$ cat src/rtl/rv32_pkg.sv
// Shared RV32 definitions for the fetch stage: word width, NOP encoding,
// fetch FSM states and the {pc, instr} payload carried by IF/ID and the skid buffer.
package rv32_pkg;

  localparam int unsigned XLEN = 32;

  localparam logic [XLEN-1:0] NOP_INSTR = 32'h0000_0013;

  typedef enum logic [1:0] {
    FETCH   = 2'd0,
    HOLD    = 2'd1,
    DISCARD = 2'd2
  } fetch_state_e;

  typedef struct packed {
    logic [XLEN-1:0] pc;
    logic [XLEN-1:0] instr;
  } fetch_word_t;

  // Sequential PC, wraps modulo 2^32
  function automatic logic [XLEN-1:0] pc_incr(input logic [XLEN-1:0] pc);
    return pc + XLEN'(4);
  endfunction

endpackage

$ cat src/rtl/instruction_fetch_unit_if.sv
// Instruction-memory busywait handshake between the fetch unit (master) and memory (slave).
interface instruction_fetch_unit_if;
  import rv32_pkg::*;

  logic            imem_read;
  logic [XLEN-1:0] imem_address;
  logic [XLEN-1:0] imem_readdata;
  logic            imem_busywait;

  modport master (
    output imem_read,
    output imem_address,
    input  imem_readdata,
    input  imem_busywait
  );

  modport slave (
    input  imem_read,
    input  imem_address,
    output imem_readdata,
    output imem_busywait
  );

endinterface

$ cat src/rtl/if_id_pipeline_register.sv
// IF/ID pipeline register: reset > flush > load, otherwise holds.
// A flush turns the slot into a bubble but leaves the PC fields untouched.
module if_id_pipeline_register
  import rv32_pkg::*;
#(
  parameter logic [XLEN-1:0] NOP_INSTR = rv32_pkg::NOP_INSTR
) (
  input  logic            clk,
  input  logic            reset,
  input  logic            load,
  input  logic            flush,
  input  fetch_word_t     d,
  output logic [XLEN-1:0] pc_out,
  output logic [XLEN-1:0] pc_plus4_out,
  output logic [XLEN-1:0] instruction,
  output logic            valid
);

  always_ff @(posedge clk) begin
    if (!reset) begin
      pc_out       <= '0;
      pc_plus4_out <= '0;
      instruction  <= NOP_INSTR;
      valid        <= 1'b0;
    end else if (flush) begin
      instruction  <= NOP_INSTR;
      valid        <= 1'b0;
    end else if (load) begin
      pc_out       <= d.pc;
      pc_plus4_out <= pc_incr(d.pc);
      instruction  <= d.instr;
      valid        <= 1'b1;
    end
  end

endmodule

$ cat src/rtl/instruction_fetch_unit.sv
// IF stage: owns the PC, issues busywait requests to instruction memory, and feeds IF/ID.
// Handles decode stall through a one-entry skid buffer and EX redirects, including mid-fetch.
module instruction_fetch_unit
  import rv32_pkg::*;
#(
  parameter logic [XLEN-1:0] RESET_PC  = 32'h0000_0000,
  parameter logic [XLEN-1:0] NOP_INSTR = rv32_pkg::NOP_INSTR
) (
  input  logic                      clk,
  input  logic                      reset,
  instruction_fetch_unit_if.master  imem,
  input  logic                      stall,
  input  logic                      branch_taken,
  input  logic [XLEN-1:0]           branch_target,
  output logic                      fetch_busy,
  output logic [XLEN-1:0]           pc_out,
  output logic [XLEN-1:0]           pc_plus4_out,
  output logic [XLEN-1:0]           instruction,
  output logic                      valid
);

  fetch_state_e    state_q, state_d;
  logic [XLEN-1:0] pc_q, pc_d;
  logic            read_q, read_d;
  logic [XLEN-1:0] addr_q, addr_d;
  fetch_word_t     skid_q, skid_d;
  fetch_word_t     ifid_d;
  logic            ifid_load;
  logic            ifid_flush;
  logic [XLEN-1:0] target;

  // Targets are word aligned; the low two bits are simply cleared
  assign target = branch_target & ~XLEN'(3);

  assign imem.imem_read    = read_q;
  assign imem.imem_address = addr_q;

  assign fetch_busy = ((state_q == FETCH) && read_q && imem.imem_busywait)
                    || (state_q == DISCARD);

  always_ff @(posedge clk) begin
    if (!reset) begin
      state_q <= FETCH;
    end else begin
      state_q <= state_d;
    end
  end

  always_ff @(posedge clk) begin
    if (!reset) begin
      pc_q   <= RESET_PC;
      read_q <= 1'b0;
      addr_q <= RESET_PC;
      skid_q <= '0;
    end else begin
      pc_q   <= pc_d;
      read_q <= read_d;
      addr_q <= addr_d;
      skid_q <= skid_d;
    end
  end

  // Next-state, PC/request update and IF/ID control; priority is redirect > stall
  always_comb begin
    state_d      = state_q;
    pc_d         = pc_q;
    read_d       = read_q;
    addr_d       = addr_q;
    skid_d       = skid_q;
    ifid_load    = 1'b0;
    ifid_flush   = 1'b0;
    ifid_d.pc    = pc_q;
    ifid_d.instr = imem.imem_readdata;

    case (state_q)
      FETCH: begin
        if (branch_taken) begin
          pc_d       = target;
          ifid_flush = 1'b1;
          if (read_q && imem.imem_busywait) begin
            // Memory cannot abort the request; drain it in DISCARD
            state_d = DISCARD;
          end else begin
            read_d = 1'b1;
            addr_d = target;
          end
        end else if (!read_q) begin
          read_d = 1'b1;
          addr_d = pc_q;
        end else if (!imem.imem_busywait) begin
          if (stall && valid) begin
            skid_d.pc    = pc_q;
            skid_d.instr = imem.imem_readdata;
            pc_d         = pc_incr(pc_q);
            read_d       = 1'b0;
            state_d      = HOLD;
          end else begin
            ifid_load = 1'b1;
            pc_d      = pc_incr(pc_q);
            addr_d    = pc_incr(pc_q);
          end
        end else if (!stall) begin
          ifid_flush = 1'b1;
        end
      end

      HOLD: begin
        if (branch_taken) begin
          skid_d     = '0;
          ifid_flush = 1'b1;
          pc_d       = target;
          read_d     = 1'b1;
          addr_d     = target;
          state_d    = FETCH;
        end else if (!stall) begin
          ifid_load = 1'b1;
          ifid_d    = skid_q;
          skid_d    = '0;
          read_d    = 1'b1;
          addr_d    = pc_q;
          state_d   = FETCH;
        end
      end

      DISCARD: begin
        if (branch_taken) begin
          pc_d       = target;
          ifid_flush = 1'b1;
        end
        if (!imem.imem_busywait) begin
          read_d  = 1'b1;
          addr_d  = branch_taken ? target : pc_q;
          state_d = FETCH;
        end
      end

      default: begin
        state_d = FETCH;
      end
    endcase
  end

  if_id_pipeline_register #(
    .NOP_INSTR (NOP_INSTR)
  ) u_if_id (
    .clk          (clk),
    .reset        (reset),
    .load         (ifid_load),
    .flush        (ifid_flush),
    .d            (ifid_d),
    .pc_out       (pc_out),
    .pc_plus4_out (pc_plus4_out),
    .instruction  (instruction),
    .valid        (valid)
  );

endmodule
$ cat src/flat_wrapper.sv
// flat-port wrapper written by rule: the top's interface ports become plain ports
module instruction_fetch_unit_flat import rv32_pkg::*;
#(
  parameter logic [XLEN-1:0] RESET_PC  = 32'h0000_0000,
  parameter logic [XLEN-1:0] NOP_INSTR = rv32_pkg::NOP_INSTR
)
  (clk, reset, stall, branch_taken, branch_target, fetch_busy, pc_out, pc_plus4_out, instruction, valid, imem_imem_read, imem_imem_address, imem_imem_readdata, imem_imem_busywait);
  instruction_fetch_unit_if imem_i ();
  input  logic clk;
  input  logic reset;
  input  logic stall;
  input  logic branch_taken;
  input  logic [XLEN-1:0] branch_target;
  output logic fetch_busy;
  output logic [XLEN-1:0] pc_out;
  output logic [XLEN-1:0] pc_plus4_out;
  output logic [XLEN-1:0] instruction;
  output logic valid;
  output wire logic [$bits(imem_i.imem_read)-1:0] imem_imem_read;
  output wire logic [$bits(imem_i.imem_address)-1:0] imem_imem_address;
  input wire logic [$bits(imem_i.imem_readdata)-1:0] imem_imem_readdata;
  input wire logic [$bits(imem_i.imem_busywait)-1:0] imem_imem_busywait;
  assign imem_imem_read = imem_i.imem_read;
  assign imem_imem_address = imem_i.imem_address;
  assign imem_i.imem_readdata = imem_imem_readdata;
  assign imem_i.imem_busywait = imem_imem_busywait;
  instruction_fetch_unit #(.RESET_PC(RESET_PC), .NOP_INSTR(NOP_INSTR)) u_core (.clk(clk), .reset(reset), .imem(imem_i), .stall(stall), .branch_taken(branch_taken), .branch_target(branch_target), .fetch_busy(fetch_busy), .pc_out(pc_out), .pc_plus4_out(pc_plus4_out), .instruction(instruction), .valid(valid));
endmodule
$ cat config.mk
export PLATFORM = ihp-sg13g2
export DESIGN_NAME = instruction_fetch_unit_flat
export DESIGN_NICKNAME = d
export VERILOG_FILES = /design/src/rtl/rv32_pkg.sv /design/src/rtl/instruction_fetch_unit_if.sv /design/src/rtl/if_id_pipeline_register.sv /design/src/rtl/instruction_fetch_unit.sv /design/src/flat_wrapper.sv
export SDC_FILE = /design/constraint.sdc
export NUM_CORES = 1
export LEC_CHECK = 0
export ABC_AREA = 1
export BUFFER_PORTS_ARGS = -buffer_cell sg13g2_buf_2
export CAP_MARGIN = 15
export CELL_PAD_IN_SITES_DETAIL_PLACEMENT = 1
export CELL_PAD_IN_SITES_GLOBAL_PLACEMENT = 2
export CORE_MARGIN = 20
export CORE_UTILIZATION = 38
export DETAILED_ROUTE_END_ITERATION = 6
export PLACE_DENSITY_LB_ADDON = 0.1
export SYNTH_ARGS = -nofsm -noshare
export SYNTH_HDL_FRONTEND = slang
export SYNTH_SLANG_ARGS = --single-unit
$ cat constraint.sdc
create_clock -name clk -period 2.8 [get_ports clk]
set_input_delay 0.14 -clock clk [delete_from_list [all_inputs] [get_ports clk]]
set_output_delay 0.14 -clock clk [all_outputs]
set_load 0.005 [all_outputs]
==> results of run 1 <==
-- cell usage in the layout (no fill, tap or decap), types with 2 or more instances in the layout --
cell,netlist,routed
a21o_1,15,15
a21oi_1,267,264
a21oi_2,2,5
a221oi_1,72,72
and2_1,4,4
buf_1,105,218
buf_16,0,33
buf_2,2,207
buf_8,16,13
dfrbpq_1,226,225
inv_1,58,58
inv_2,10,10
nand2_1,91,88
nand2_2,7,10
nand2b_1,15,15
nand3_1,17,17
nand4_1,8,8
nor2_1,145,142
nor2_2,8,11
nor2b_1,36,36
nor2b_2,2,2
nor3_1,74,74
nor3_2,5,5
o21ai_1,179,179
or2_1,2,2
tiehi,1,226
xnor2_1,38,38
xor2_1,2,2
-- through the flow --
stage	setup TNS [ns]	total power, µW	std cells
2_1_floorplan	0	5490	1641
3_3_place_gp	0	5910	1916
3_5_place_dp	-0.0284	5930	1916
4_1_cts	0	8910	1959
5_1_grt	-0.0296	9190	1984
6_report	0	8860	1984
-- area by class of cell --
type / instances / area [µm²]
fillers: 4044 / 29500
flip-flops and latches: 226 / 11100
multi-input cells: 991 / 9370
repair buffers: 430 / 3570
clock buffers: 42 / 1710
tie cells: 226 / 1640
inverters: 69 / 399
-- layer usage --
metal / global-route usage / up-vias
Metal1: - / 6042
Metal2: 0.212 / 5037
Metal3: 0.157 / 74
Metal4: 0.000272 / 0
Metal5: 0 / -
-- worst register-to-register path: cells and delay by family, from the launching register on --
| family | cells | stage delay (ns) |
|---|---|---|
| buffers and inverters | 2 | 0.26 |
| AO/OA/AOI/OAI | 1 | 0.08 |
| flip-flops | 1 | 0.20 |
| AND/OR/NAND/NOR | 16 | 1.92 |
-- power by group through the flow --
stage               registers, µW  logic [µW]  clock network, µW
floorplan                    4830         654                  0
global placement             4860        1050                  0
detailed placement           4870        1060                  0
CTS                          4830        1070               3000
global route                 4850        1210               3130
finish                       4830        1060               2970
-- registers in the layout (all words and copies together) (netlist names) --
name                         cells
u_core.pc_q                     32
u_core.imem.imem_address        32
u_core.u_if_id.instruction      32
u_core.state_q                   2
u_core.skid_q                   64
u_core.u_if_id.pc_out           32
u_core.u_if_id.valid             1
u_core.u_if_id.pc_plus4_out     30
u_core.imem.imem_read            1
-- cell families after synthesis --
kind of cell / after synthesis / synth area share
flops: 226 / 0.502
other cells: 1 / 0.000329
compound gates: 536 / 0.241
xor+xnor: 40 / 0.0263
simple gates: 415 / 0.155
buf+inv: 198 / 0.0745
-- worst max path at each step --
stage / from / slack (ns) / depth (start not counted) / to
after floorplan: u_core.pc_q[3]$_SDFFE_PN0P_ / 0.21 / 27 / u_core.imem.imem_address[29]$_SDFFE_PN0P_
after global placement: u_core.pc_q[4]$_SDFFE_PN0P_ / 0.09 / 25 / u_core.imem.imem_address[29]$_SDFFE_PN0P_
after detailed placement: u_core.pc_q[4]$_SDFFE_PN0P_ / -0.01 / 24 / u_core.pc_q[31]$_SDFFE_PN0P_
after CTS: u_core.pc_q[4]$_SDFFE_PN0P_ / 0.005 / 26 / u_core.imem.imem_address[29]$_SDFFE_PN0P_
after global routing: u_core.pc_q[2]$_SDFFE_PN0P_ / -0.02 / 25 / u_core.pc_q[29]$_SDFFE_PN0P_
final: u_core.state_q[1]$_SDFFE_PN0P_ / 0.24 / 19 / u_core.u_if_id.pc_plus4_out[31]$_SDFFE_PN0P_
-- what timing repair did --
item                       4_1_cts  5_1_grt
resized for setup                0       12
setup endpoints to repair        5       18
pin swaps                        1       17
hold endpoints to repair         0        0
setup buffers                    1       25
==> summary.md, run 1 <==
| Metric | Value |
|---|---|
| Share of layout cells above drive strength 1 | `0.151` |
| TritonCTS Sinks | `226` |
| Uppermost layer routed | `Metal4` |
| Clock power share | `0.335` |
| Delay-heaviest family, CP | `simple AND/OR/NAND/NOR gates` |
| Area grow syn2layout | `25.9%` |
| Minimum period implied by the final worst setup slack | `2.56 ns` |
| CTS Buf Count | `38` |
| All-layer global routing usage | `0.0910` |
| Critical path class | `flip-flop to flip-flop` |
| Worst path bufs/invs | `2` |
| Number of synthesized register bits | `226` |
| Die area | `78900 µm²` |
| Slew @ Worst Pin | `0.487 ns` |
| Via count | `11200` |
| Status | `complete, no violations` |
| Final wirelength | `55700 µm` |
| Design Area, Final | `27800 µm²` |
| Layout Skew | `0.0101 ns` |
| Sw Ratio | `0.204` |
| Top-level port count | `200` |
| Synthesized area | `22100 µm²` |
| DR iter-0 viols | `465` |
| Sequential fraction of the synthesis area | `0.502` |
| Most used cell, CP | `nor3_2` |
| Dpl ws | `-0.0143 ns` |
| Critical path data arrival time | `2.74 ns` |
| Max cap viols | `0` |
| Antenna Nets Post-Route | `0` |
| First-pass GRT wire length | `84800 µm` |
| R2R depth | `19` |
| First-pass DRT Iterations | `6` |
| Vias per cell | `5.62` |
| Avg Synthesized Cell Area | `15.6 µm²` |
| Rows | `63` |
| Initial antenna violation count | `0` |
| Reg2reg end | `u_core.u_if_id.pc_plus4_out[31]$_SDFFE_PN0P_` |
| VDD IR max | `13100 µV` |
| CTS Hold Bufs | `0` |
| Wire per inst | `28.1 µm` |
| Sequential power share | `0.545` |
| Hold Path End | `u_core.skid_q[27]$_SDFFE_PN0P_` |
| Final Hold Vio Count | `0` |
| Post-layout util | `0.485` |
| Crit path max fanout | `5` |
| Top cell type's share of synthesized area | `0.502` |
| Fin. max-slew vios | `0` |
| Largest net degree at the start of global routing | `9` |
| Combinational fraction of design power | `0.120` |
| Mapped Cells | `1416` |
| Final net count | `2051` |
| Final setup vio count | `0` |
| Yosys warns | `1` |
| H-tree depth | `3` |
| Metal3 WL | `26300 µm` |
| Most used DFF post-synth | `dfrbpq_1` |
| Power density over the cells | `319 nW/µm²` |
| Worst-path cell chain | `nor2_2 -> nand3_1 -> buf_8 -> nand2_1 -> o21ai_1 -> nor3_2 -> nand4_1 -> nor3_2 -> nand4_1 -> nor3_2 -> nand4_1 -> nor3_2 -> nand4_1 -> buf_2 -> nor3_2 -> nand2_1 -> nand2_1 -> nor2b_2 -> nor2b_2` |
| Vias in the first global route | `12100` |
| Relative slew margins | `0.806` |
| CP required | `2.98 ns` |
| Pins over their fanout limit | `0` |
| Fmax | `0.390 GHz` |
| Hold Path Stages | `3` |
| Hold_sp | `imem_imem_readdata[27]` |
| CTS tree | `done` |
| Wire length on Metal4 | `383 µm` |
| Reg-to-reg startpoint | `u_core.state_q[1]$_SDFFE_PN0P_` |
| Core Box Area | `57300 µm²` |
| Number of remaining DRC errors | `0` |
| Initial core utilization | `0.385` |
| Unique cell type count in the Yosys netlist | `31` |
| PortBufs | `197` |
| Pint | `7050 µW` |
| Register-to-Register Setup Slack | `0.24 ns` |
| Gr ovfl total | `0` |
| Min Hold Slack | `0.0418 ns` |
| Dominant cell type by area after synthesis | `dfrbpq_1` |
| Cell area after placement | `25800 µm²` |
| Bufs on Longest Clock Path | `3` |
| Final worst setup slack | `0.238 ns` |
| Post-synth top cells | `a21oi_1 (267), dfrbpq_1 (226), o21ai_1 (179)` |
| CP Capture Type | `flip-flop` |
| Worst skew pair latency | `0.30 ns` |
| HP Class | `input port to flip-flop` |
| Most common cell in the netlist | `a21oi_1` |
| Crit-path slowest cell | `nand4_1` |
| Top cells by area, synth | `dfrbpq_1 (50%), a21oi_1 (11%), o21ai_1 (7.4%)` |
| Die Height | `281 µm` |
| Antenna fix cells | `0` |
| Worst-path clk slew | `0.03 ns` |
| Root buffer cell | `buf_8` |
| GPL Wtd Cong | `0.543` |
| Metal2 WL | `29000 µm` |
| # Taps | `0` |
| Final period util | `0.915` |
| Pleak | `1.80 µW` |
| Sw power | `1810 µW` |
| Dpl hpwl | `45300 µm` |
| Max incr delay on CP | `0.21 ns` |
| Die W | `281 µm` |
| Setup crit start kind | `flip-flop` |
(Power assumes the default switching activity.)
==> run 2, diff against run 1 <==
- HOLD_SLACK_MARGIN: unset -> 0.05
==> run 2 against run 1 <==
Compared with the run above: routed wire length rose by 0.82%; worst hold slack improved by 0.057 ns; via count rose by 0.91%; combinational power barely moved; final cell count rose by 1.7%; critical endpoint unchanged.
==> summary.md, run 2 (synthesized netlist as in run 1, its figures left out) <==
| Metric | Value |
|---|---|
| Status | `complete, no violations (unchanged)` |
| DR iter-0 viols | `466 (was 465)` |
| Largest net degree at the start of global routing | `9 (unchanged)` |
| Dpl ws | `-0.0143 ns (unchanged)` |
| Antenna Nets Post-Route | `0 (unchanged)` |
| Design Area, Final | `28300 µm² (was 27800 µm²)` |
| Seq. cell area | `11100 µm² (unchanged)` |
| Crit path max fanout | `5 (unchanged)` |
| Delay-heaviest family, CP | `simple AND/OR/NAND/NOR gates (unchanged)` |
| Worst-path cell chain | `nor2_2 -> nand3_1 -> buf_8 -> nand2_1 -> o21ai_1 -> nor3_2 -> nand4_1 -> nor3_2 -> nand4_1 -> nor3_2 -> nand4_1 -> nor3_2 -> nand4_1 -> buf_2 -> nor3_2 -> nand2_1 -> nand2_1 -> nor2b_2 -> nor2b_2 (unchanged)` |
| Final period util | `0.918 (was 0.915)` |
| Power density over the cells | `314 nW/µm² (was 319 nW/µm²)` |
| All-layer global routing usage | `0.0918 (was 0.0910)` |
| PortBufs | `197 (unchanged)` |
| Via count | `11300 (was 11200)` |
| Relative slew margins | `0.796 (was 0.806)` |
| Share of layout cells above drive strength 1 | `0.148 (was 0.151)` |
| Layout Skew | `0.00948 ns (was 0.0101 ns)` |
| VDD IR max | `14300 µV (was 13100 µV)` |
| CP Capture Type | `flip-flop (unchanged)` |
| Wire length on Metal4 | `542 µm (was 383 µm)` |
| Final net count | `2084 (was 2051)` |
| Worst-path clk slew | `0.03 ns (about the same)` |
| Most common cell after layout, fill and taps aside | `a21oi_1 (unchanged)` |
| Antenna fix cells | `0 (unchanged)` |
| Critical path data arrival time | `2.75 ns (was 2.74 ns)` |
| Critical path class | `flip-flop to flip-flop (unchanged)` |
| Vias per cell | `5.58 (was 5.62)` |
| Die Height | `281 µm (unchanged)` |
| CP required | `2.98 ns (about the same)` |
| Most used cell, CP | `nor3_2 (unchanged)` |
| H-tree depth | `3 (unchanged)` |
| Minimum period implied by the final worst setup slack | `2.57 ns (was 2.56 ns)` |
| Vias in the first global route | `12300 (was 12100)` |
| Top-level port count | `200 (unchanged)` |
| Biggest register | `u_core.skid_q (unchanged)` |
| Root buffer cell | `buf_8 (unchanged)` |
| # Taps | `0 (unchanged)` |
| Metal2 WL | `29200 µm (was 29000 µm)` |
| Cell area after placement | `25800 µm² (unchanged)` |
| Max reg flops | `64 (unchanged)` |
| Max incr delay on CP | `0.20 ns (was 0.21 ns)` |
| Pleak | `1.77 µW (was 1.80 µW)` |
| First-pass GRT wire length | `85700 µm (was 84800 µm)` |
| Final Hold Vio Count | `0 (unchanged)` |
| HP Class | `input port to flip-flop (unchanged)` |
| Core Box Area | `57300 µm² (unchanged)` |
| Initial antenna violation count | `0 (unchanged)` |
| GPL Wtd Cong | `0.543 (unchanged)` |
| Final worst setup slack | `0.229 ns (was 0.238 ns)` |
| TritonCTS Sinks | `226 (unchanged)` |
| Die area | `78900 µm² (unchanged)` |
| CTS Buf Count | `38 (unchanged)` |
| Gr ovfl total | `0 (unchanged)` |
| First-pass DRT Iterations | `7 (was 6)` |
| CTS tree | `done (unchanged)` |
| Fin. max-slew vios | `0 (unchanged)` |
| Final wirelength | `56200 µm (was 55700 µm)` |
| Die W | `281 µm (unchanged)` |
| Area grow syn2layout | `28.3% (was 25.9%)` |
| Setup crit start kind | `flip-flop (unchanged)` |
| Dpl hpwl | `45300 µm (unchanged)` |
| Number of remaining DRC errors | `0 (unchanged)` |
| Fmax | `0.389 GHz (was 0.390 GHz)` |
| Rows | `63 (unchanged)` |
| Crit-path slowest cell | `dfrbpq_2 (was nand4_1)` |
| Worst path bufs/invs | `2 (unchanged)` |
| Number of fill cells | `4013 (was 4044)` |
| Wire per inst | `27.9 µm (was 28.1 µm)` |
| Final setup vio count | `0 (unchanged)` |
| Metal3 WL | `26400 µm (was 26300 µm)` |
| Pins over their fanout limit | `0 (unchanged)` |
| Max cap viols | `0 (unchanged)` |
| Worst skew pair latency | `0.30 ns (about the same)` |
| Multi-input logic area | `9370 µm² (unchanged)` |
| Min Hold Slack | `0.0989 ns (was 0.0418 ns)` |
| Bufs on Longest Clock Path | `3 (unchanged)` |
| Most frequent cells in the layout | `a21oi_1 (264), tiehi (226), dfrbpq_1 (225) (unchanged)` |
| Initial core utilization | `0.385 (unchanged)` |
| Slew @ Worst Pin | `0.512 ns (was 0.487 ns)` |
[run 2: final cells by class]
type	count	area share
repair buffers	463	0.145
inverters	69	0.0141
clock buffers	42	0.0604
multi-input cells	991	0.331
tie cells	226	0.0580
flip-flops and latches	226	0.391
[run 2: where the power goes]
part | total, µW | internal (µW) | switching (µW)
registers | 4830 | 4720 | 113
logic | 1090 | 412 | 678
clock network | 2970 | 1940 | 1020
total | 8890 | 7070 | 1810
[run 2: repair_timing]
| item | in CTS | in global routing |
|---|---|---|
| hold buffers | 33 | 0 |
| gates resized for setup | 0 | 12 |
| pin swaps | 1 | 17 |
| endpoints found under the hold margin | 56 | 0 |
| endpoints found under the setup margin | 5 | 18 |
| setup buffers | 1 | 25 |
[run 2: path summary, 6_finish.rpt]
check,start,slack (ns),cells after the start,endpoint
max,u_core.state_q[1]$_SDFFE_PN0P_,0.23,19,u_core.u_if_id.pc_plus4_out[31]$_SDFFE_PN0P_
min,branch_target[27],0.1,3,u_core.imem.imem_address[27]$_SDFFE_PN0P_
max reg2reg,u_core.state_q[1]$_SDFFE_PN0P_,0.23,19,u_core.u_if_id.pc_plus4_out[31]$_SDFFE_PN0P_
min reg2reg,u_core.skid_q[20]$_SDFFE_PN0P_,0.31,2,u_core.skid_q[20]$_SDFFE_PN0P_
[run 2: stage by stage]
step / utilization / setup TNS [ns] / power [µW] / instances
global placement: 0.450 / 0 / 5910 / 1916
floorplan: - / 0 / 5490 / 1641
detailed placement: 0.450 / -0.0284 / 5930 / 1916
global route: 0.494 / -0.0432 / 9220 / 2017
CTS: 0.490 / 0 / 8940 / 1992
finish: 0.494 / 0 / 8890 / 2017
[run 2: tightest hold or removal path, stage by stage]
cell and delay, ns:
buf_2 0.06, a221oi_1 0.07, a21oi_1 0.07
[run 2: metal layers]
metal   up-vias  global-route usage  part of all wire
Metal1     6107                   -                 -
Metal2     5081               0.215              0.52
Metal3       64               0.158              0.47
Metal4        2            0.000272            0.0096
Metal5        -                   0          0.000089
